The PDK used here is ASAP7 with modified .lib files: the timing, capacitance and power values were changed, while the .lef, .gds and wire RC files are unchanged. All results below are for the modified .lib, and differ from what the original PDK gives.

--- config.mk ---
export PLATFORM = asap7
export DESIGN_NAME = reset_sequencer
export DESIGN_NICKNAME = d
export VERILOG_FILES = /design/src/rtl/reset_seq_pkg.sv /design/src/rtl/reset_sequencer_cdc_bit_sync.sv /design/src/rtl/reset_sequencer.sv
export SDC_FILE = /design/constraint.sdc
export NUM_CORES = 1
export LEC_CHECK = 0
export ABC_AREA = 1
export BUFFER_PORTS_ARGS = -buffer_cell BUFx2_ASAP7_75t_R
export CAP_MARGIN = 20
export CORE_ASPECT_RATIO = 1.1
export CORE_MARGIN = 0.75
export CORE_UTILIZATION = 36
export CORNER = TC
export CTS_CLUSTER_SIZE = 8
export DETAILED_ROUTE_END_ITERATION = 12
export GPL_TIMING_DRIVEN = 0
export PLACE_DENSITY = 0.56
export SYNTH_ARGS = -nofsm -noshare
export SYNTH_HDL_FRONTEND = slang
export SYNTH_SLANG_ARGS = --single-unit
export TC_NLDM_LIB_FILES = /design/modified/asap7sc7p5t_AO_RVT_TT_nldm_211120.lib /design/modified/asap7sc7p5t_INVBUF_RVT_TT_nldm_220122.lib /design/modified/asap7sc7p5t_OA_RVT_TT_nldm_211120.lib /design/modified/asap7sc7p5t_SIMPLE_RVT_TT_nldm_211120.lib /design/modified/asap7sc7p5t_SEQ_RVT_TT_nldm_220123.lib
--- constraint.sdc ---
# times in ps, capacitances in fF
create_clock -name clk -period 310 [get_ports clk]
set_clock_uncertainty 15 [all_clocks]
set_input_delay 46.5 -clock clk [delete_from_list [all_inputs] [get_ports clk]]
set_output_delay 46.5 -clock clk [all_outputs]
set_load 5 [all_outputs]
--- src/rtl/reset_seq_pkg.sv ---
// Shared types and width helpers for the reset sequencer.
package reset_seq_pkg;

    // Sequencer FSM states
    typedef enum logic [1:0] {
        HOLD      = 2'd0,
        WAIT_LOCK = 2'd1,
        RELEASE   = 2'd2,
        RUN       = 2'd3
    } reset_seq_state_e;

    // Lock-loss status counter width and saturation value
    localparam int         RELOCK_W   = 8;
    localparam logic [7:0] RELOCK_MAX = 8'hFF;

    // Width of a counter that holds 0..n-1; never narrower than one bit
    function automatic int clog2_min1(input int n);
        return (n <= 2) ? 1 : $clog2(n);
    endfunction

endpackage

--- src/rtl/reset_sequencer_cdc_bit_sync.sv ---
// Single-bit synchronizer: SYNC_STAGE flop chain, clears to 0 on reset.
module cdc_bit_sync #(
    parameter int SYNC_STAGE = 3
) (
    input  logic clk_i,
    input  logic rst_i,
    input  logic d_i,
    output logic q_o
);

    (* ASYNC_REG = "TRUE" *) logic [SYNC_STAGE-1:0] sync_q;

    // Shift the asynchronous input through the chain
    always_ff @(posedge clk_i or posedge rst_i) begin
        if (rst_i) sync_q <= '0;
        else       sync_q <= {sync_q[SYNC_STAGE-2:0], d_i};
    end

    assign q_o = sync_q[SYNC_STAGE-1];

endmodule

--- src/rtl/reset_sequencer.sv ---
// Ordered reset release for one clock domain. Waits for a filtered MMCM lock,
// then drops stage_reset[0], [1], ... one HOLD_CYCLES gap apart.
// Optional status counter: define RESET_SEQ_STATUS_EN to add relock_count.
module reset_sequencer
    import reset_seq_pkg::*;
#(
    parameter int NUM_STAGES  = 3,
    parameter int HOLD_CYCLES = 16,
    parameter int LOCK_FILTER = 8,
    parameter int SYNC_STAGE  = 3
) (
    input  logic                  clk,
    input  logic                  async_reset,
    input  logic                  mmcm_locked,
    input  logic                  soft_reset_req,
    output logic [NUM_STAGES-1:0] stage_reset,
    output logic                  all_released
`ifdef RESET_SEQ_STATUS_EN
    ,
    output logic [RELOCK_W-1:0]   relock_count
`endif
);

    localparam int TIMER_W = clog2_min1(HOLD_CYCLES);
    localparam int FILT_W  = clog2_min1(LOCK_FILTER);
    localparam int IDX_W   = clog2_min1(NUM_STAGES);

    localparam logic [TIMER_W-1:0]    TIMER_LAST = TIMER_W'(HOLD_CYCLES - 1);
    localparam logic [FILT_W-1:0]     FILT_LAST  = FILT_W'(LOCK_FILTER - 1);
    localparam logic [IDX_W-1:0]      IDX_LAST   = IDX_W'(NUM_STAGES - 1);
    localparam logic [NUM_STAGES-1:0] STAGE_ONE  = NUM_STAGES'(1);

    logic [SYNC_STAGE-1:0] rst_sync_q;
    logic                  rst_int;
    logic                  lock_s;

    reset_seq_state_e      state_q, state_d;
    logic [FILT_W-1:0]     filt_q,  filt_d;
    logic [TIMER_W-1:0]    timer_q, timer_d;
    logic [IDX_W-1:0]      idx_q,   idx_d;
    logic [NUM_STAGES-1:0] stage_q, stage_d;
    logic                  all_q,   all_d;

`ifdef RESET_SEQ_STATUS_EN
    logic                  relock_inc;
    logic [RELOCK_W-1:0]   relock_q, relock_d;
`endif

    // Internal reset: asserts with async_reset, releases after SYNC_STAGE edges.
    // Everything below uses rst_int, so async_reset still takes effect with no clock.
    always_ff @(posedge clk or posedge async_reset) begin
        if (async_reset) rst_sync_q <= '1;
        else             rst_sync_q <= {rst_sync_q[SYNC_STAGE-2:0], 1'b0};
    end

    assign rst_int = rst_sync_q[SYNC_STAGE-1];

    // The lock synchronizer is reset by the raw input so it fills while the
    // internal reset is still draining; best-case release then needs no extra wait.
    cdc_bit_sync #(
        .SYNC_STAGE (SYNC_STAGE)
    ) u_lock_sync (
        .clk_i (clk),
        .rst_i (async_reset),
        .d_i   (mmcm_locked),
        .q_o   (lock_s)
    );

    // Next-state logic: lock filter, release timer/index, restart on lock loss or soft request
    always_comb begin
        state_d = state_q;
        filt_d  = filt_q;
        timer_d = timer_q;
        idx_d   = idx_q;
        stage_d = stage_q;
        all_d   = all_q;
`ifdef RESET_SEQ_STATUS_EN
        relock_inc = 1'b0;
`endif
        unique case (state_q)
            HOLD: begin
                state_d = WAIT_LOCK;
            end
            WAIT_LOCK: begin
                if (!lock_s) begin
                    filt_d = '0;
                end else if (filt_q == FILT_LAST) begin
                    state_d = RELEASE;
                    filt_d  = '0;
                    timer_d = '0;
                    idx_d   = '0;
                end else begin
                    filt_d = filt_q + 1'b1;
                end
            end
            RELEASE, RUN: begin
                if (!lock_s || soft_reset_req) begin
                    // Full restart; lock loss wins when both happen together
                    state_d = WAIT_LOCK;
                    filt_d  = '0;
                    timer_d = '0;
                    idx_d   = '0;
                    stage_d = '1;
                    all_d   = 1'b0;
`ifdef RESET_SEQ_STATUS_EN
                    relock_inc = !lock_s;
`endif
                end else if (state_q == RELEASE) begin
                    if (timer_q == TIMER_LAST) begin
                        timer_d = '0;
                        stage_d = stage_q & ~(STAGE_ONE << idx_q);
                        if (idx_q == IDX_LAST) begin
                            state_d = RUN;
                            all_d   = 1'b1;
                        end else begin
                            idx_d = idx_q + 1'b1;
                        end
                    end else begin
                        timer_d = timer_q + 1'b1;
                    end
                end
            end
            default: begin
                state_d = HOLD;
            end
        endcase
    end

    // Sequencer registers, held in HOLD with all stages in reset
    always_ff @(posedge clk or posedge rst_int) begin
        if (rst_int) begin
            state_q <= HOLD;
            filt_q  <= '0;
            timer_q <= '0;
            idx_q   <= '0;
            stage_q <= '1;
            all_q   <= 1'b0;
        end else begin
            state_q <= state_d;
            filt_q  <= filt_d;
            timer_q <= timer_d;
            idx_q   <= idx_d;
            stage_q <= stage_d;
            all_q   <= all_d;
        end
    end

    assign stage_reset  = stage_q;
    assign all_released = all_q;

`ifdef RESET_SEQ_STATUS_EN
    // Saturating count of lock losses seen while releasing or running
    always_comb begin
        relock_d = relock_q;
        if (relock_inc && (relock_q != RELOCK_MAX)) relock_d = relock_q + 1'b1;
    end

    // Status counter; only a hard reset clears it
    always_ff @(posedge clk or posedge rst_int) begin
        if (rst_int) relock_q <= '0;
        else         relock_q <= relock_d;
    end

    assign relock_count = relock_q;
`endif

endmodule
--- asap7_excerpts/config.mk ---
# Some lines of asap7/config.mk
# The design's config.mk overrides what is set with ?=.
export DONT_USE_CELLS          = *x1p*_ASAP7* *xp*_ASAP7*
export DONT_USE_CELLS          += SDF* ICG*
export IO_PLACER_H             ?= M4
export IO_PLACER_V             ?= M5
export MIN_ROUTING_LAYER       ?= M2
export MIN_CLK_ROUTING_LAYER   ?= M4
export MAX_ROUTING_LAYER       ?= M7
--- asap7_excerpts/tech.lef ---
# Some lines of asap7/lef/asap7_tech_1x_201209.lef
LAYER M1
  TYPE ROUTING ;
  DIRECTION VERTICAL ;
  PITCH 0.036 ;
  WIDTH 0.018 ;
END M1
LAYER M2
  TYPE ROUTING ;
  DIRECTION HORIZONTAL ;
  WIDTH 0.018 ;
  PITCH 0.045 0.036 ;
END M2
LAYER M3
  TYPE ROUTING ;
  DIRECTION VERTICAL ;
  PITCH 0.036 ;
  WIDTH 0.018 ;
END M3
LAYER M4
  TYPE ROUTING ;
  DIRECTION HORIZONTAL ;
  PITCH 0.048 ;
  WIDTH 0.024 ;
END M4
LAYER M5
  TYPE ROUTING ;
  DIRECTION VERTICAL ;
  PITCH 0.048 ;
  WIDTH 0.024 ;
END M5
LAYER M6
  TYPE ROUTING ;
  DIRECTION HORIZONTAL ;
  PITCH 0.064 ;
  WIDTH 0.032 ;
END M6
LAYER M7
  TYPE ROUTING ;
  DIRECTION VERTICAL ;
  PITCH 0.064 ;
  WIDTH 0.032 ;
  TYPE ROUTING ;
  DIRECTION VERTICAL ;
END M7
# Some lines of asap7/lef/asap7sc7p5t_28_R_1x_220121a.lef
SITE asap7sc7p5t
  CLASS CORE ;
  SIZE 0.054 BY 0.270 ;
END asap7sc7p5t
--- asap7_excerpts/setRC.tcl ---
# Some lines of asap7/setRC.tcl
# Resistance in kohm and capacitance in fF, per um of wire. Final timing uses extracted values instead.
set_layer_rc -layer M2 -resistance 4.62311E-02 -capacitance 1.84542E-01
set_layer_rc -layer M3 -resistance 3.63251E-02 -capacitance 1.53955E-01
set_layer_rc -layer M4 -resistance 2.03083E-02 -capacitance 1.89434E-01
set_layer_rc -layer M5 -resistance 1.93005E-02 -capacitance 1.71593E-01
set_layer_rc -layer M6 -resistance 1.18619E-02 -capacitance 1.76146E-01
set_layer_rc -layer M7 -resistance 1.25311E-02 -capacitance 1.47030E-01
set_wire_rc -signal -resistance 3.23151E-02 -capacitance 1.73323E-01
set_wire_rc -clock -resistance 5.13971E-02 -capacitance 1.44549E-01
--- asap7_excerpts/modified/cells.lib ---
/* Modified .lib (not the original ASAP7 values) */
/* Excerpt of the modified library that the flow read. It holds, for a selection of cell families,
   the type with the most total area after synthesis of the first run. Some cells of the worst setup
   path after synthesis of the first run are included. Some of that path's arcs have their delay
   table, with only the index points near the path's slews and loads. Of an arc's conditions, only
   those that set its delay on the path are kept. The other tables are samples, cut to their first
   index points. Units and nominal conditions, the same in each file, are given once. Other cells,
   attributes and tables are omitted. */
/* /design/modified/asap7sc7p5t_AO_RVT_TT_nldm_211120.lib (modified) */
library (asap7sc7p5t_AO_RVT_TT_nldm_211120) {
  delay_model : table_lookup;
  capacitive_load_unit (1,ff);
  leakage_power_unit : "1pW";
  time_unit : "1ps";
  voltage_unit : "1V";
  nom_voltage : 0.7;
  lu_table_template (delay_template_7x7_x1) {
    variable_1 : input_net_transition;
    variable_2 : total_output_net_capacitance;
  }
  cell (AO21x1_ASAP7_75t_R) {
    area : 0.08748;
    leakage_power () {
      value : 52.1732;
    }
    pin (Y) {
      direction : output;
      function : "(A1 * A2) + (B)";
      max_capacitance : 46.08;
      timing () {
        related_pin : "A1";
        timing_sense : positive_unate;
        timing_type : combinational;
        cell_rise (delay_template_7x7_x1) {
          index_1 ("5, 10");
          index_2 ("0.72, 1.44, 2.88");
          values ( \
            "11.2751, 13.4881, 17.5094", \
            "12.0243, 14.2362, 18.2538" \
          );
        }
      }
    }
    pin (A1) {
      direction : input;
      capacitance : 0.606067;
    }
    pin (A2) {
      direction : input;
      capacitance : 0.621322;
    }
    pin (B) {
      direction : input;
      capacitance : 0.622103;
    }
  }
}
/* /design/modified/asap7sc7p5t_INVBUF_RVT_TT_nldm_220122.lib (modified) */
library (asap7sc7p5t_INVBUF_RVT_TT_nldm_211120) {
  lu_table_template (delay_template_7x7_x1) {
    variable_1 : input_net_transition;
    variable_2 : total_output_net_capacitance;
  }
  cell (BUFx12f_ASAP7_75t_R) {
    area : 0.26244;
    leakage_power () {
      value : 360.16;
    }
    pin (Y) {
      direction : output;
      function : "A";
      max_capacitance : 368.64;
      timing () {
        related_pin : "A";
        timing_sense : positive_unate;
        timing_type : combinational;
        cell_rise (delay_template_7x7_x1) {
          index_1 ("5, 10");
          index_2 ("5.76, 11.52");
          values ( \
            "10.9341, 12.7981", \
            "12.2119, 14.0738" \
          );
        }
      }
    }
    pin (A) {
      direction : input;
      capacitance : 2.34288;
    }
  }
  cell (INVx1_ASAP7_75t_R) {
    area : 0.04374;
    leakage_power () {
      value : 26.091;
    }
    pin (Y) {
      direction : output;
      function : "!A";
      max_capacitance : 46.08;
      timing () {
        related_pin : "A";
        timing_sense : negative_unate;
        timing_type : combinational;
        cell_rise (delay_template_7x7_x1) {
          index_1 ("5, 10");
          index_2 ("0.72, 1.44");
          values ( \
            "4.21336, 6.00316", \
            "5.30661, 7.0857" \
          );
        }
      }
    }
    pin (A) {
      direction : input;
      capacitance : 0.681921;
    }
  }
}
/* /design/modified/asap7sc7p5t_OA_RVT_TT_nldm_211120.lib (modified) */
library (asap7sc7p5t_OA_RVT_TT_nldm_211120) {
  lu_table_template (delay_template_7x7_x1) {
    variable_1 : input_net_transition;
    variable_2 : total_output_net_capacitance;
  }
  power_lut_template (power_template_7x7_x1) {
    variable_1 : input_transition_time;
    variable_2 : total_output_net_capacitance;
  }
  cell (OAI21x1_ASAP7_75t_R) {
    area : 0.11664;
    leakage_power () {
      value : 58.8357;
    }
    pin (Y) {
      direction : output;
      function : "(!A1 * !A2) + (!B)";
      max_capacitance : 46.08;
      timing () {
        related_pin : "A1";
        timing_sense : negative_unate;
        timing_type : combinational;
        cell_rise (delay_template_7x7_x1) {
          index_1 ("40, 80");
          index_2 ("5.76, 11.52");
          values ( \
            "26.2726, 40.1589", \
            "34.2959, 48.784" \
          );
        }
      }
      timing () {
        related_pin : "B";
        timing_sense : negative_unate;
        timing_type : combinational;
        when : "(!A1 * A2)";
        cell_rise (delay_template_7x7_x1) {
          index_1 ("5, 10, 20");
          index_2 ("0.72, 1.44");
          values ( \
            "3.70672, 4.65043", \
            "4.78959, 5.81198", \
            "6.33805, 7.7342" \
          );
        }
      }
      internal_power () {
        related_pin : "B";
        when : "(!A1 * A2)";
        rise_power (power_template_7x7_x1) {
          index_1 ("5, 10, 20");
          index_2 ("0.72, 1.44, 2.88");
          values ( \
            "0.190409, 0.192454, 0.19574", \
            "0.184863, 0.188567, 0.189913", \
            "0.182452, 0.183535, 0.187805" \
          );
        }
      }
    }
    pin (A1) {
      direction : input;
      capacitance : 1.27926;
    }
    pin (A2) {
      direction : input;
      capacitance : 1.09537;
    }
    pin (B) {
      direction : input;
      capacitance : 1.43829;
    }
  }
}
/* /design/modified/asap7sc7p5t_SIMPLE_RVT_TT_nldm_211120.lib (modified) */
library (asap7sc7p5t_SIMPLE_RVT_TT_nldm_211120) {
  lu_table_template (delay_template_7x7_x1) {
    variable_1 : input_net_transition;
    variable_2 : total_output_net_capacitance;
  }
  power_lut_template (power_template_7x7_x1) {
    variable_1 : input_transition_time;
    variable_2 : total_output_net_capacitance;
  }
  cell (AND2x2_ASAP7_75t_R) {
    area : 0.08748;
    leakage_power () {
      value : 106.348;
    }
    pin (Y) {
      direction : output;
      function : "(A * B)";
      max_capacitance : 92.16;
      timing () {
        related_pin : "A";
        timing_sense : positive_unate;
        timing_type : combinational;
        cell_rise (delay_template_7x7_x1) {
          index_1 ("5, 10");
          index_2 ("1.44, 2.88");
          values ( \
            "14.3238, 16.9651", \
            "15.2166, 17.85" \
          );
        }
      }
    }
    pin (A) {
      direction : input;
      capacitance : 0.521992;
    }
    pin (B) {
      direction : input;
      capacitance : 0.568428;
    }
  }
  cell (NAND2x1_ASAP7_75t_R) {
    area : 0.08748;
    leakage_power () {
      value : 72.9884;
    }
    pin (Y) {
      direction : output;
      function : "(!A) + (!B)";
      max_capacitance : 46.08;
      timing () {
        related_pin : "B";
        timing_sense : negative_unate;
        timing_type : combinational;
        cell_fall (delay_template_7x7_x1) {
          index_1 ("40, 80");
          index_2 ("0.72, 1.44");
          values ( \
            "11.2262, 14.7023", \
            "13.9036, 18.6075" \
          );
        }
      }
      internal_power () {
        related_pin : "B";
        rise_power (power_template_7x7_x1) {
          index_1 ("5, 10");
          index_2 ("0.72, 1.44");
          values ( \
            "0.145421, 0.151206", \
            "0.1397, 0.144233" \
          );
        }
      }
    }
    pin (A) {
      direction : input;
      capacitance : 1.18822;
    }
    pin (B) {
      direction : input;
      capacitance : 1.1884;
    }
  }
  cell (NAND2x2_ASAP7_75t_R) {
    area : 0.1458;
    pin (Y) {
      direction : output;
      function : "(!A) + (!B)";
      max_capacitance : 92.16;
      timing () {
        related_pin : "B";
        timing_sense : negative_unate;
        timing_type : combinational;
        cell_fall (delay_template_7x7_x1) {
          index_1 ("40, 80");
          index_2 ("1.44, 2.88, 5.76");
          values ( \
            "11.3464, 14.8477, 20.3041", \
            "14.0831, 18.76, 26.2138" \
          );
        }
      }
    }
    pin (A) {
      direction : input;
      capacitance : 2.30646;
    }
    pin (B) {
      direction : input;
      capacitance : 2.44742;
    }
  }
  cell (NOR2x1_ASAP7_75t_R) {
    area : 0.08748;
    leakage_power () {
      value : 47.5964;
    }
    pin (Y) {
      direction : output;
      function : "(!A * !B)";
      max_capacitance : 46.08;
      timing () {
        related_pin : "A";
        timing_sense : negative_unate;
        timing_type : combinational;
        cell_rise (delay_template_7x7_x1) {
          index_1 ("5, 10, 20");
          index_2 ("0.72, 1.44");
          values ( \
            "8.16661, 10.6354", \
            "9.48967, 11.9779", \
            "11.5903, 14.3591" \
          );
        }
      }
    }
    pin (A) {
      direction : input;
      capacitance : 1.46199;
    }
    pin (B) {
      direction : input;
      capacitance : 1.48508;
    }
  }
  cell (OR3x1_ASAP7_75t_R) {
    area : 0.08748;
    leakage_power () {
      value : 46.4297;
    }
    pin (Y) {
      direction : output;
      function : "(A) + (B) + (C)";
      max_capacitance : 46.08;
      timing () {
        related_pin : "A";
        timing_sense : positive_unate;
        timing_type : combinational;
        cell_rise (delay_template_7x7_x1) {
          index_1 ("5, 10, 20");
          index_2 ("0.72, 1.44");
          values ( \
            "12.5064, 15.3831", \
            "14.0816, 16.9528", \
            "16.7841, 19.6623" \
          );
        }
      }
    }
    pin (A) {
      direction : input;
      capacitance : 0.632915;
    }
    pin (B) {
      direction : input;
      capacitance : 0.591776;
    }
    pin (C) {
      direction : input;
      capacitance : 0.592082;
    }
  }
  cell (TIEHIx1_ASAP7_75t_R) {
    area : 0.04374;
    leakage_power () {
      value : 0.710235;
    }
    pin (H) {
      direction : output;
      function : "1";
    }
  }
}
/* /design/modified/asap7sc7p5t_SEQ_RVT_TT_nldm_220123.lib (modified) */
library (asap7sc7p5t_SEQ_RVT_TT_nldm_220123) {
  lu_table_template (delay_template_7x7) {
    variable_1 : input_net_transition;
    variable_2 : total_output_net_capacitance;
  }
  power_lut_template (passive_power_template_7x1) {
    variable_1 : input_transition_time;
  }
  cell (DFFASRHQNx1_ASAP7_75t_R) {
    area : 0.37908;
    leakage_power () {
      value : 112.536;
    }
    pin (QN) {
      direction : output;
      function : "IQN";
      max_capacitance : 46.08;
      timing () {
        related_pin : "CLK";
        timing_sense : non_unate;
        timing_type : rising_edge;
        cell_fall (delay_template_7x7) {
          index_1 ("5, 10, 20");
          index_2 ("1.44, 2.88, 5.76");
          values ( \
            "49.413, 57.1337, 68.5485", \
            "50.8792, 58.6036, 70.0183", \
            "53.7344, 61.4603, 72.877" \
          );
        }
      }
    }
    pin (CLK) {
      direction : input;
      capacitance : 0.532334;
      internal_power () {
        when : "(!D * !RESETN * !SETN * !QN)";
        rise_power (passive_power_template_7x1) {
          index_1 ("5, 10, 20");
          values ( \
            "0.170889, 0.169029, 0.165906" \
          );
        }
      }
    }
    pin (D) {
      direction : input;
      capacitance : 0.645931;
    }
    pin (RESETN) {
      direction : input;
      capacitance : 0.850758;
    }
    pin (SETN) {
      direction : input;
      capacitance : 1.24137;
    }
    ff (IQN,IQNN) {
      clear : "!SETN";
      clocked_on : "CLK";
      next_state : "!D";
      preset : "!RESETN";
    }
  }
}
The following results are with the modified .lib, not the original.
# ---- After elaboration in Yosys (flattened, before gate mapping)
# Cells that the tools add are included.
dict set report word_totals {
  mem_count 0
  ramBits 0
  latch_bits 0
  out_inout_bits 4
  romBits 0
  regBits 21
  inputBits 4
  word_cells 72
}
dict set report classes {
  n_eq_ne 13
  n_mul 0
  n_lt_le_gt_ge 0
  div_mod_pow 0
  shift 1
  add_sub_neg 3
  n_bitwise 2
  reduce_logical 14
  muxes 31
}
# cell count
set ops {}
lappend ops {{2-bit two-way mux} 12}
lappend ops {{4-bit two-way mux} 5}
lappend ops {{3-bit two-way mux} 6}
lappend ops {{3-bit != test (second input constant)} 4}
lappend ops {{4-bit case mux with 2 select lines} 1}
lappend ops {{4-bit AND reduction} 2}
lappend ops {{2-bit nonzero test} 4}
lappend ops {{2-bit equality test (second input constant)} 3}
lappend ops {{2-bit case mux with 3 select lines} 1}
lappend ops {{3-bit case mux with 2 select lines} 1}
lappend ops {{6-bit AND reduction} 1}
lappend ops {{5-bit AND reduction} 1}
lappend ops {{4-bit by 1-bit adder with 4-bit output (second input constant)} 1}
lappend ops {{4-bit equality test (second input constant)} 1}
lappend ops {{1-bit two-way mux} 4}
lappend ops {{2-bit != test (second input constant)} 2}
lappend ops {{2-bit case mux with 2 select lines} 1}
lappend ops {{3-bit by 1-bit adder with 3-bit output (second input constant)} 1}
lappend ops {{3-bit bitwise AND} 1}
lappend ops {{3-bit equality test (second input constant)} 1}
lappend ops {{3-bit inverter} 1}
lappend ops {{3-bit AND reduction} 1}
lappend ops {{1-bit by 2-bit left shift with 3-bit output (first input constant)} 1}
lappend ops {{2-bit by 1-bit adder with 2-bit output (second input constant)} 1}
lappend ops {{7 further kinds} 7}

# ---- Longest topological paths before layout
# Gate-level depths: netlist of the first run.
dict set report depth {
  depth_word 6
  ltp_mapped 7
  mapped_depth_nobuf 6
}

# ---- Cells and area by module
# From an unflattened synthesis of the first run, not the netlist that was laid out.
dict set report unflattened {
  hier_cells 123
  area_unflattened_um2 16.825
}
# mod instances cells_each area_each_um2 seq_area_each_um2
set modules_own_cells {}
lappend modules_own_cells {reset_sequencer 1 115 15.411 6.823}
lappend modules_own_cells {cdc_bit_sync 1 8 1.414 1.137}

# ---- Least setup slack after synthesis of the first run
# Ideal clock, no wire load.
dict set report synth_timing {
  path_kind {flip-flop to flip-flop}
  startpoint {register u_lock_sync.sync_q[2]}
  endpoint {register timer_q[1]}
  setup_time_ps 18.4
  stages_incl_launch_ff 6
  setup_slack_ps 112.4
  t_required_ps 276.6
  period_less_slack_ps 197.6
  path_buffers 0
  t_arrival_ps 164.1
  path_cell_list {DFFASRHQNx1 -> OAI21x1 -> NAND2x2 -> OAI22x1 -> NAND2x1 -> OAI21x1}
}
dict set report synth_between {
  elab_chain_cells 4
  word_cells_on_any_way 7
  cone_classes {eq/ne: 2; mux: 2; reduce/logical: 3}
}
# item line_no
set synth_rtl {}
lappend synth_rtl {{start, declared} reset_sequencer_cdc_bit_sync.sv:11} ;# (* ASYNC_REG = "TRUE" *) logic [SYNC_STAGE-1:0] sync_q;
lappend synth_rtl {{start signal, assigned} reset_sequencer_cdc_bit_sync.sv:16} ;# else sync_q <= {sync_q[SYNC_STAGE-2:0], d_i};
lappend synth_rtl {{1-bit logical NOT} reset_sequencer.sv:97} ;# if (!lock_s || soft_reset_req) begin
lappend synth_rtl {{1-bit logical OR} reset_sequencer.sv:97}
lappend synth_rtl {{3-bit != test (no source line) or 4-bit two-way mux (tied branches)} n/a}
lappend synth_rtl {{4-bit AND reduction (no source line) or 4-bit case mux with 2 select lines (tied branches)} n/a}
lappend synth_rtl {{end signal, assigned} reset_sequencer.sv:141} ;# timer_q <= timer_d;
lappend synth_rtl {{end, declared} reset_sequencer.sv:39} ;# logic [TIMER_W-1:0] timer_q, timer_d;
# Parallel ways exist; a longest one is shown, timed or not.
# A chain may end at the register's enable or synchronous reset.

# ---- Worst setup path in the final report of the first run
dict set report layout_timing {
  startpoint {register u_lock_sync.sync_q[2]}
  endpoint {register timer_q[3]}
}
# The elaborated chain is that of the path after synthesis.

# ---- The excerpt's cells in the synthesized netlist of the first run
# cell_type count total_area_um2
set synth_cell_usage {}
lappend synth_cell_usage {DFFASRHQNx1 21 7.961}
lappend synth_cell_usage {OAI21x1 17 1.983}
lappend synth_cell_usage {NAND2x1 15 1.312}
lappend synth_cell_usage {INVx1 27 1.181}
lappend synth_cell_usage {AND2x2 11 0.962}
lappend synth_cell_usage {AO21x1 11 0.962}
lappend synth_cell_usage {NOR2x1 4 0.350}
lappend synth_cell_usage {BUFx12f 1 0.262}
lappend synth_cell_usage {NAND2x2 1 0.146}
lappend synth_cell_usage {OR3x1 1 0.087}
lappend synth_cell_usage {TIEHIx1 1 0.044}
lappend synth_cell_usage {{other types (10)} 22 2.362}
lappend synth_cell_usage {{all cells} 132 17.613}

# ---- Slew, load and delay along the worst setup path after synthesis of the first run
# Ideal clock, no wire load.
dict set report synth_path_start {
  path_kind {flip-flop to flip-flop}
  launch_clk_at_ps 0.0
}
# cell_type pins edges in_slew_ps output_load_fF arc_delay_ps t_out_ps
set synth_path_arcs {}
lappend synth_path_arcs {DFFASRHQNx1 {CLK to QN} {rise to fall} 0.0 5.34 65.4 65.4}
lappend synth_path_arcs {OAI21x1 {A1 to Y} {fall to rise} 45.7 7.22 31.0 96.4}
lappend synth_path_arcs {NAND2x2 {B to Y} {rise to fall} 45.8 4.16 18.0 114.4}
lappend synth_path_arcs {OAI22x1 {A2 to Y} {fall to rise} 21.4 8.03 28.1 142.4}
lappend synth_path_arcs {NAND2x1 {B to Y} {rise to fall} 50.5 1.44 15.7 158.1}
lappend synth_path_arcs {OAI21x1 {B to Y} {fall to rise} 18.7 0.65 6.0 164.1}
dict set report synth_path_end {
  t_arrival_ps 164.1
  t_required_ps 276.6
  setup_slack_ps 112.4
}

The following results are with the modified .lib, not the original.
==> results.sh, run 1 <==
export IMPL_clk_pin_slew_ps=30
export IMPL_synth_top_area_share_pct=45.2
export IMPL_cts_tree="done"
export IMPL_ioPinCount=8
export IMPL_finalNetCount=171
export IMPL_ys_top_cells_by_count="INVx1, DFFASRHQNx1, OAI21x1, NAND2x1"
export IMPL_syn_area_um2=17.6
export IMPL_grt_max_degree=16
export IMPL_critPathSlowestCell="DFFASRHQNx1"
export IMPL_hold_viol=0
export IMPL_path_max_fanout=7
export IMPL_start_util_pct=37.8
export IMPL_power_frac_clock_pct=13.6
export IMPL_seqPwrFrac_pct=28.1
export IMPL_fmax_mhz=4690
export IMPL_min_path_type="in2async"
export IMPL_synthCells=132
export IMPL_setup_viol=0
export IMPL_cts_setup_buffers=0
export IMPL_crit_cells=5
export IMPL_p_int_uw=103
export IMPL_hpwl_um=218
export IMPL_async_reset_ff_share_pct=100
export IMPL_clk_path_buf_depth=2
export IMPL_io_buffers=7
export IMPL_grt_pass1_wl_um=477
export IMPL_r2r_cells=5
export IMPL_numCtsBuffers=3
export IMPL_postRouteAntennaNets=0
export IMPL_switching_share_pct=60.5
export IMPL_route_detailed_drc=0
export IMPL_p_comb_share_pct=58.3
export IMPL_ys_seq_elements=21
export IMPL_yosys_top_cells_area="DFFASRHQNx1, OAI21x1, NAND2x1"
export IMPL_synth_comb_area_leader="compound AO/OA/AOI/OAI gates"
export IMPL_die_width_um=8.17
export IMPL_p_leak_nw=6.76
export IMPL_clk_latency_ps=36
export IMPL_cp_common_cell="OAI21x1"
export IMPL_status="finished clean"
export IMPL_syn_to_final_growth_pct=19.3
export IMPL_wire_per_inst_um=1.26
export IMPL_worst_path_buf_inv=0
export IMPL_finalMaxSlewViolations=0
export IMPL_cts_max_level=1
export IMPL_die_y_um=8.84
export IMPL_r2r_start="u_lock_sync.sync_q[2]"
export IMPL_dr_wl_m3_um=141
export IMPL_netlist_cell_type_count=21
export IMPL_ys_flop_type="DFFASRHQNx1"
export IMPL_crit_path_end_kind="flop"
export IMPL_layout_drive_gt1_share_pct=19.9
export IMPL_vias=1158
export IMPL_grt_pass1_vias=1086
export IMPL_tightestPinTransition_ps=142
export IMPL_viasPerCell=5.31
export IMPL_yosysTopAreaCell="DFFASRHQNx1"
export IMPL_timing_final_crit_period_ps=213
export IMPL_fp_row_count=26
export IMPL_grt_ovfl_total=0
export IMPL_reg2reg_to="timer_q[3]"
export IMPL_wl_m2_um=114
export IMPL_critPathMaxStageDelay_ps=75
export IMPL_dr_first_iter_drc_count=30
export IMPL_fin_tns_setup_ps=0
export IMPL_rsz0062_at_grt="false"
export IMPL_diodes=0
export IMPL_p_sw_uw=157
export IMPL_critPathCapture="timer_q[3]"
export IMPL_dieArea_um2=72.2
export IMPL_dr_pass1_iters=3
export IMPL_coreArea_um2=46.6
export IMPL_cts_sinks=21
export IMPL_synth_xor_area_share_pct=0
export IMPL_yosysWarnings=1
export IMPL_fin_crit_sh_pct=68.8
export IMPL_power_density_nw_per_um2=12400
export IMPL_yosys_area_share_simple_pct=20.0
export IMPL_synth_adder_area_share_pct=0
export IMPL_peakVddDrop_mv=2.66
export IMPL_timing_hold_ws_ps=4.53
export IMPL_setup_worst_path_start="u_lock_sync.sync_q[2]"
export IMPL_yosysMostFrequentCell="INVx1"
export IMPL_rrSetupSlack_ps=97
export IMPL_synth_compound_area_share_pct=24.8
export IMPL_seq_area_frac_synth_pct=45.2
export IMPL_path_cells="OAI21x1 -> NAND2x2 -> OAI22x1 -> NAND2x1 -> OAI21x1"
export IMPL_critPathLaunchType="flop"
export IMPL_grt_util_all_layers_pct=5.28
export IMPL_cts_root_buf="BUFx2"
export IMPL_cap_violations=0
export IMPL_drt_wl_total_um=275
export IMPL_maxSlewHeadroom_pct=55.6
export IMPL_cp_top_family="flip-flops"
export IMPL_critPathKind="reg2reg"
export IMPL_cp_arrival_ps=220
export IMPL_worst_ep_required_time_ps=317
export IMPL_syn_avg_cell_area_um2=0.133
export IMPL_wl_m4_um=14
export IMPL_gp_congestion=0.499
-- layout make-up --
| cell class | count | area, µm² |
|---|---|---|
| multi-input cells | 78 | 7.89 |
| tie cells | 22 | 0.962 |
| inverters | 30 | 1.41 |
| repair buffers | 10 | 0.729 |
| well taps | 52 | 1.52 |
| fillers | 251 | 25.6 |
| clock inverters | 1 | 0.0583 |
| flip-flops and latches | 21 | 7.96 |
| plain buffers | 1 | 0.262 |
| clock buffers | 3 | 0.219 |
-- how the worst min path moves through the flow --
stage                                 end  slack, ps  depth (start not counted)                  start
floorplan                   rst_sync_q[1]         22                          1          rst_sync_q[0]
global placement    u_lock_sync.sync_q[2]         23                          1  u_lock_sync.sync_q[1]
detailed placement  u_lock_sync.sync_q[2]         23                          1  u_lock_sync.sync_q[1]
CTS                 u_lock_sync.sync_q[0]          2                          2            mmcm_locked
global route        u_lock_sync.sync_q[0]          5                          3            async_reset
finish              u_lock_sync.sync_q[1]          5                          3            async_reset
-- per-layer routing --
metal	GRT usage [%]	share of wire [%]	vias to the layer above
M5	1.58	1.8	0
M1	-	-	460
M2	11.3	41	655
M4	1.49	5.1	8
M3	11.2	51	35
M6	0	0	0
M7	0	0	-
-- placed cells by master, fill, tap and decap left out, types with 4 or more instances in the layout --
master	netlist	final
OAI21x1	17	17
NOR2x1	4	4
DFFASRHQNx1	21	21
AND3x1	6	6
AO21x1	11	11
AND2x2	11	11
TIEHIx1	1	21
NAND2x1	15	15
BUFx2	0	13
INVx1	27	27
-- power groups by stage --
stage | Clock, mW | Sequential (mW) | Combinational (mW)
floorplan | 0 | 0.0726 | 0.137
global placement | 0 | 0.0743 | 0.150
detailed placement | 0 | 0.0744 | 0.152
CTS | 0.0359 | 0.0733 | 0.153
global route | 0.0381 | 0.0746 | 0.162
finish | 0.0355 | 0.0731 | 0.152
-- state kept, by name, summed over array words and instances, names as in the netlist --
| name | flops |
|---|---|
| timer_q | 4 |
| filt_q | 3 |
| rst_sync_q | 3 |
| stage_reset | 3 |
| u_lock_sync.sync_q | 3 |
| idx_q | 2 |
| state_q | 2 |
| all_released | 1 |
-- repair_timing --
| action | CTS | global route |
|---|---|---|
| hold endpoints to repair | 7 | 1 |
| gates resized for setup | 0 | 0 |
| hold buffers | 2 | 1 |
-- worst min-delay path, stage by stage --
cell,delay (ps)
BUFx2,11
BUFx2,12
INVx1,15
-- logic make-up (layout without fill, tap and decap cells) --
logic type | Yosys count | after routing
AO/OA/AOI/OAI | 39 | 39
AND/OR/NAND/NOR | 39 | 39
buffers and inverters | 31 | 45
flip-flops | 21 | 21
other | 2 | 22
-- per-stage QoR --
stage | util [%] | power [mW] | worst slack, ps | std cells | instance area (µm²)
6_report | 45.1 | 0.260 | 96.7 | 218 | 21.0
4_1_cts | 44.9 | 0.262 | 95.8 | 217 | 20.9
3_5_place_dp | 44.0 | 0.226 | 98.0 | 211 | 20.5
2_1_floorplan | - | 0.210 | 112 | 152 | 18.5
5_1_grt | 45.1 | 0.274 | 86.4 | 218 | 21.0
3_3_place_gp | 44.0 | 0.225 | 100 | 211 | 20.5
Note: power is estimated with default switching activity, not from simulation.
==> inputs of run 2 (changes only) <==
- clock period: 310 -> 200 ps (I/O delays scaled with it)
The following results are with the modified .lib, not the original.
==> run 2 against run 1 <==
The flow now finishes with violations (negative hold slack). Cell area increased by 3.5%. Critical path depth rose by 2. Largest power group unchanged. Power increased by 61%. Largest cell class unchanged. Sequential cell count unchanged. Clock power increased by 54%. Register-to-register slack got worse by 93 ps. Combinational power is 66% higher. Maximum frequency grew 8.7%.
==> results.sh, run 2 (same netlist as run 1, synthesis figures left out) <==
export IMPL_finalNetCount=178
export IMPL_cp_common_cell="AND2x2"
export IMPL_status="finished, violations left"
export IMPL_critPathMaxStageDelay_ps=50
export IMPL_grt_pass1_vias=1116
export IMPL_cp_top_family="simple AND/OR/NAND/NOR gates"
export IMPL_gp_congestion=0.499
export IMPL_violations="negative hold slack"
export IMPL_fp_row_count=26
export IMPL_fin_crit_sh_pct=98.1
export IMPL_reg2reg_to="state_q[1]"
export IMPL_switching_share_pct=59.5
export IMPL_final_common_cell="INVx1"
export IMPL_cts_max_level=1
export IMPL_io_buffers=7
export IMPL_grt_pass1_wl_um=485
export IMPL_r2r_start="u_lock_sync.sync_q[2]"
export IMPL_wl_m2_um=115
export IMPL_finalMaxSlewViolations=0
export IMPL_dr_pass1_iters=3
export IMPL_viasPerCell=5.41
export IMPL_clk_path_buf_depth=2
export IMPL_power_density_nw_per_um2=19300
export IMPL_setup_viol=0
export IMPL_diodes=0
export IMPL_path_cells="BUFx3 -> NOR2x2 -> AND2x2 -> AOI21x1 -> INVx2 -> OAI21x1 -> AND2x2"
export IMPL_maxSlewHeadroom_pct=55.5
export IMPL_crit_path_end_kind="flop"
export IMPL_dr_wl_m3_um=151
export IMPL_num_fill_cells=252
export IMPL_p_leak_nw=7.29
export IMPL_numCtsBuffers=3
export IMPL_p_comb_share_pct=60.4
export IMPL_cts_root_buf="BUFx2"
export IMPL_largest_reg_flops=4
export IMPL_min_path_type="in2async"
export IMPL_wire_per_inst_um=1.28
export IMPL_tightestPinTransition_ps=142
export IMPL_cts_sinks=21
export IMPL_vias=1218
export IMPL_final_cell_area_um2=21.7
export IMPL_cp_arrival_ps=205
export IMPL_highest_layer="M5"
export IMPL_dpl_cell_area_um2=20.5
export IMPL_grt_max_degree=16
export IMPL_seqPwrFrac_pct=26.6
export IMPL_worst_path_buf_inv=2
export IMPL_rrSetupSlack_ps=4
export IMPL_clk_latency_ps=36
export IMPL_cap_violations=0
export IMPL_critPathKind="reg2reg"
export IMPL_route_detailed_drc=0
export IMPL_power_frac_clock_pct=13.0
export IMPL_p_int_uw=170
export IMPL_dr_first_iter_drc_count=25
export IMPL_cts_tree="done"
export IMPL_coreArea_um2=46.6
export IMPL_timing_final_crit_period_ps=196
export IMPL_dieArea_um2=72.2
export IMPL_ioPinCount=8
export IMPL_fin_tns_setup_ps=0
export IMPL_syn_to_final_growth_pct=23.4
export IMPL_fmax_mhz=5100
export IMPL_grt_util_all_layers_pct=5.35
export IMPL_critPathLaunchType="flop"
export IMPL_peakVddDrop_mv=4.21
export IMPL_start_util_pct=37.8
export IMPL_die_width_um=8.17
export IMPL_p_total_uw=420
export IMPL_hpwl_um=218
export IMPL_postRouteAntennaNets=0
export IMPL_timing_hold_ws_ps=-0.672
export IMPL_p_sw_uw=250
export IMPL_path_max_fanout=9
export IMPL_fin_ws_ps=3.78
export IMPL_die_y_um=8.84
export IMPL_worst_ep_required_time_ps=209
export IMPL_dp_slack_ps=-12.0
export IMPL_layout_cells_most_common_list="INVx1, DFFASRHQNx1, TIEHIx1"
export IMPL_hold_viol=3
export IMPL_r2r_cells=7
export IMPL_layout_drive_gt1_share_pct=23.1
export IMPL_grt_ovfl_total=0
export IMPL_wl_m4_um=16
export IMPL_largest_register="timer_q"
export IMPL_drt_wl_total_um=289
export IMPL_critPathSlowestCell="DFFASRHQNx1"
export IMPL_clk_pin_slew_ps=31
-- run 2: through the flow --
step	instances	util [%]	hold slack, ps
2_1_floorplan	152	-	6.18
3_3_place_gp	211	44.0	17.7
3_5_place_dp	211	44.0	17.7
4_1_cts	222	45.9	0.399
5_1_grt	225	46.6	0.498
6_report	225	46.6	-0.672
-- run 2: worst min-delay path, cell delays in order --
cell,delay [ps]
BUFx2,11
BUFx2,12
BUFx2,12
INVx1,15
-- run 2: power by group through the flow --
stage | Sequential (mW) | Combinational, mW | Clock [mW]
finish | 0.112 | 0.253 | 0.0547
global route | 0.114 | 0.268 | 0.0591
CTS | 0.113 | 0.244 | 0.0556
detailed placement | 0.115 | 0.236 | 0
global placement | 0.115 | 0.233 | 0
floorplan | 0.112 | 0.212 | 0
-- run 2: cell type report --
type	count	area (µm²)	share of cell area, %
flip-flops and latches	21	7.96	36.6
multi-input cells	78	7.95	36.6
well taps	52	1.52	6.98
repair buffers	17	1.43	6.57
inverters	30	1.41	6.51
tie cells	22	0.962	4.43
plain buffers	1	0.233	1.07
clock buffers	3	0.219	1.01
clock inverters	1	0.0583	0.268
-- run 2: repair_timing --
| item | CTS | global route |
|---|---|---|
| hold buffers | 5 | 0 |
| resized for setup | 0 | 2 |
| setup buffers | 2 | 3 |
| cloned | 0 | 0 |
| pin swaps | 2 | 5 |
| hold endpoints to repair | 7 | 0 |
| endpoints found under the setup margin | 8 | 4 |
-- run 2: worst max-delay path by stage --
stage / start / endpoint / depth (start not counted)
global placement: u_lock_sync.sync_q[2] / timer_q[3] / 5
floorplan: u_lock_sync.sync_q[2] / timer_q[1] / 5
detailed placement: u_lock_sync.sync_q[2] / timer_q[3] / 5
CTS: state_q[1] / timer_q[3] / 6
global route: u_lock_sync.sync_q[2] / state_q[1] / 7
finish: u_lock_sync.sync_q[2] / state_q[1] / 7
-- run 2: per-layer routing --
layer	vias up	GRT usage, %
M1	474	-
M2	692	11.4
M3	45	11.4
M4	7	1.44
M5	0	1.58
M6	0	0
M7	-	0
==> inputs of run 3 (changes only) <==
--- a/config.mk
+++ b/config.mk
@@ -6,9 +6,7 @@
 export NUM_CORES = 1
 export LEC_CHECK = 0
-export ABC_AREA = 1
 export BUFFER_PORTS_ARGS = -buffer_cell BUFx2_ASAP7_75t_R
 export CAP_MARGIN = 20
 export CORE_ASPECT_RATIO = 1.1
-export CORE_MARGIN = 0.75
 export CORE_UTILIZATION = 36
 export CORNER = TC
==> constraint.sdc (replaced) <==
# times in ps, capacitances in fF
create_clock -name clk -period 200 [get_ports clk]
set_clock_uncertainty 15 [all_clocks]
set_input_delay 10 -clock clk [delete_from_list [all_inputs] [get_ports clk]]
set_output_delay 10 -clock clk [all_outputs]
set_load 5 [all_outputs]
The following results are with the modified .lib, not the original.
==> run 3 against run 2 <==
The flow finishes with violations (negative setup slack). Critical path depth fell by 2. Power fell by 65%. Combinational power fell by 90%. Die area fell by 2.8%. Routed wire length fell by 16%. Register-to-register slack got worse by 12 ps. Clock power fell by 3.8%. Worst setup slack got worse by 12 ps. Sequential power fell by 39%. Cell area fell by 9.1%. Count of clock-buffer cells in the layout rose by 1. Synthesized cell count fell by 24%. Largest power group is now sequential cells.
==> results.sh, run 3 <==
export IMPL_cts_root_buf="BUFx2"
export IMPL_yosysTopAreaCell="DFFASRHQNx1"
export IMPL_p_int_uw=83.9
export IMPL_yosysMostFrequentCell="DFFASRHQNx1"
export IMPL_gp_congestion=0.486
export IMPL_fin_ws_ps=-8.30
export IMPL_yosysWarnings=1
export IMPL_dr_pass1_iters=2
export IMPL_cts_tree="done"
export IMPL_dpl_cell_area_um2=17.4
export IMPL_numCtsBuffers=3
export IMPL_ioPinCount=8
export IMPL_largest_register="timer_q"
export IMPL_cts_sinks=21
export IMPL_reg2reg_to="timer_q[2]"
export IMPL_p_total_uw=147
export IMPL_clk_path_buf_depth=2
export IMPL_dr_wl_m3_um=131
export IMPL_viasPerCell=5.06
export IMPL_power_frac_clock_pct=35.8
export IMPL_clk_latency_ps=34
export IMPL_grt_max_degree=16
export IMPL_violations="negative setup slack"
export IMPL_final_common_cell="BUFx2"
export IMPL_syn_to_final_growth_pct=35.1
export IMPL_route_detailed_drc=0
export IMPL_largest_reg_flops=4
export IMPL_tightestPinTransition_ps=134
export IMPL_grt_ovfl_total=0
export IMPL_dr_first_iter_drc_count=10
export IMPL_r2r_start="filt_q[0]"
export IMPL_r2r_cells=5
export IMPL_min_delay_start="mmcm_locked"
export IMPL_p_comb_share_pct=18.1
export IMPL_seqPwrFrac_pct=46.1
export IMPL_multi_input_area_um2=5.31
export IMPL_finalNetCount=160
export IMPL_synth_top_area_share_pct=54.4
export IMPL_rsz0062_at_grt="true"
export IMPL_ys_flop_type="DFFASRHQNx1"
export IMPL_grt_pass1_vias=1013
export IMPL_fmax_mhz=4800
export IMPL_yosys_top_cells_area="DFFASRHQNx1, OAI21x1, INVx1"
export IMPL_seq_area_um2=7.96
export IMPL_layout_cells_most_common_list="BUFx2, DFFASRHQNx1, TIEHIx1"
export IMPL_die_y_um=8.68
export IMPL_cts_max_level=1
export IMPL_fin_crit_sh_pct=104
export IMPL_setup_viol=5
export IMPL_io_buffers=7
export IMPL_hold_viol=0
export IMPL_synthCells=100
export IMPL_netlist_cell_type_count=23
export IMPL_die_width_um=8.08
export IMPL_cp_arrival_ps=225
export IMPL_peakVddDrop_mv=1.71
export IMPL_p_sw_uw=63.0
export IMPL_crit_path_end_kind="flop"
export IMPL_wl_m4_um=13
export IMPL_seq_area_frac_synth_pct=54.4
export IMPL_wire_per_inst_um=1.20
export IMPL_worst_ep_required_time_ps=217
export IMPL_finalMaxSlewViolations=0
export IMPL_p_leak_nw=7.25
export IMPL_path_max_fanout=4
export IMPL_min_path_type="in2reg"
export IMPL_critPathLaunchType="flop"
export IMPL_grt_util_all_layers_pct=4.69
export IMPL_hpwl_um=171
export IMPL_rrSetupSlack_ps=-8
export IMPL_dieArea_um2=70.1
export IMPL_fp_row_count=24
export IMPL_start_util_pct=37.3
export IMPL_holdPathEnd="u_lock_sync.sync_q[0]"
export IMPL_final_cell_area_um2=19.8
export IMPL_dp_slack_ps=-26.9
export IMPL_clk_pin_slew_ps=28
export IMPL_ys_seq_elements=21
export IMPL_highest_layer="M5"
export IMPL_syn_avg_cell_area_um2=0.146
export IMPL_ys_top_cells_by_count="DFFASRHQNx1, INVx1, AO21x1, OAI21x1"
export IMPL_postRouteAntennaNets=0
export IMPL_wl_m2_um=93
export IMPL_diodes=0
export IMPL_vias=1027
export IMPL_timing_final_crit_period_ps=208
export IMPL_switching_share_pct=42.9
export IMPL_grt_pass1_wl_um=428
export IMPL_drt_wl_total_um=244
export IMPL_maxSlewHeadroom_pct=58.2
export IMPL_power_density_nw_per_um2=7440
export IMPL_num_fill_cells=208
export IMPL_status="finished, violations left"
export IMPL_holdPathStages=5
export IMPL_layout_drive_gt1_share_pct=34.8
export IMPL_coreArea_um2=39.2
export IMPL_critPathKind="reg2reg"
export IMPL_async_reset_ff_share_pct=100
export IMPL_cap_violations=0
export IMPL_syn_area_um2=14.6
-- run 3: cell types whose count changed in the layout (fill, tap and decap cells not counted), sizes merged, moves of 3 or more --
| cell | delta |
|---|---|
| BUF | +18 |
| NOR2 | -3 |
| AND2 | -8 |
| OA21 | +4 |
| OR3 | +4 |
| NAND2 | -12 |
| INV | -11 |
| AO21 | -3 |
| OAI21 | -9 |
| OAI22 | -3 |
-- run 3: layout make-up --
type | instances | share of cell area [%]
Timing Repair Buffer | 32 | 13.2
Clock buffer | 4 | 1.48
Sequential cell | 21 | 40.3
Inverter | 20 | 4.50
Tie cell | 22 | 4.87
Multi-Input combinational cell | 53 | 26.9
Buffer | 3 | 1.70
Tap cell | 48 | 7.08
-- run 3: power groups by stage --
| stage | Clock, mW | Sequential (mW) | Combinational [mW] |
|---|---|---|---|
| finish | 0.0526 | 0.0678 | 0.0265 |
| global route | 0.0581 | 0.0685 | 0.0282 |
| CTS | 0.0546 | 0.0678 | 0.0256 |
| detailed placement | 0 | 0.0708 | 0.0196 |
| global placement | 0 | 0.0705 | 0.0192 |
| floorplan | 0 | 0.0695 | 0.0174 |
-- run 3: worst max path at each step --
stage | start | end | slack, ps
3_5_place_dp | filt_q[0] | timer_q[3] | -27
4_1_cts | u_lock_sync.sync_q[2] | timer_q[3] | -8
3_3_place_gp | filt_q[0] | timer_q[2] | -26
6_report | filt_q[0] | timer_q[2] | -8
2_1_floorplan | filt_q[0] | timer_q[1] | -18
5_1_grt | filt_q[0] | timer_q[2] | -12
-- run 3: timing repair --
item	in CTS	in global routing
endpoints found under the setup margin	10	8
hold buffers	10	0
setup buffers	12	3
pin swaps	8	5
gates resized for setup	4	0
hold endpoints to repair	12	0
-- run 3: metrics by stage --
| step | util (%) | instances | TNS [ps] | hold slack (ps) |
|---|---|---|---|---|
| 2_1_floorplan | - | 120 | -85.6 | -13.8 |
| 3_3_place_gp | 44.5 | 175 | -163 | -2.31 |
| 3_5_place_dp | 44.5 | 175 | -171 | -2.36 |
| 4_1_cts | 50.0 | 201 | -31.0 | 0.933 |
| 5_1_grt | 50.4 | 203 | -45.8 | 0.513 |
| 6_report | 50.4 | 203 | -27.6 | 2.34 |
-- run 3: metal layers --
metal  GRT usage (%)  vias up
M4              1.34        6
M1                 -      416
M2              9.26      576
M6                 0        0
M3              10.2       29
M5              1.97        0
M7                 0        -
-- run 3: worst max-delay path, cell delays in order, from the launching register on --
cell	delay, ps
DFFASRHQNx1	56
OR3x2	39
OR4x1	37
OA211x2	28
AO21x1	16
OA21x2	15
-- run 3: cell families (layout without fill, tap and decap cells) --
kind of cell	after synthesis	count (layout)	share of synthesized area, %
AO/OA/AOI/OAI	30	30	22.1
buffers and inverters	24	59	8.77
AND/OR/NAND/NOR	23	23	14.1
flip-flops	21	21	54.4
other	2	22	0.598
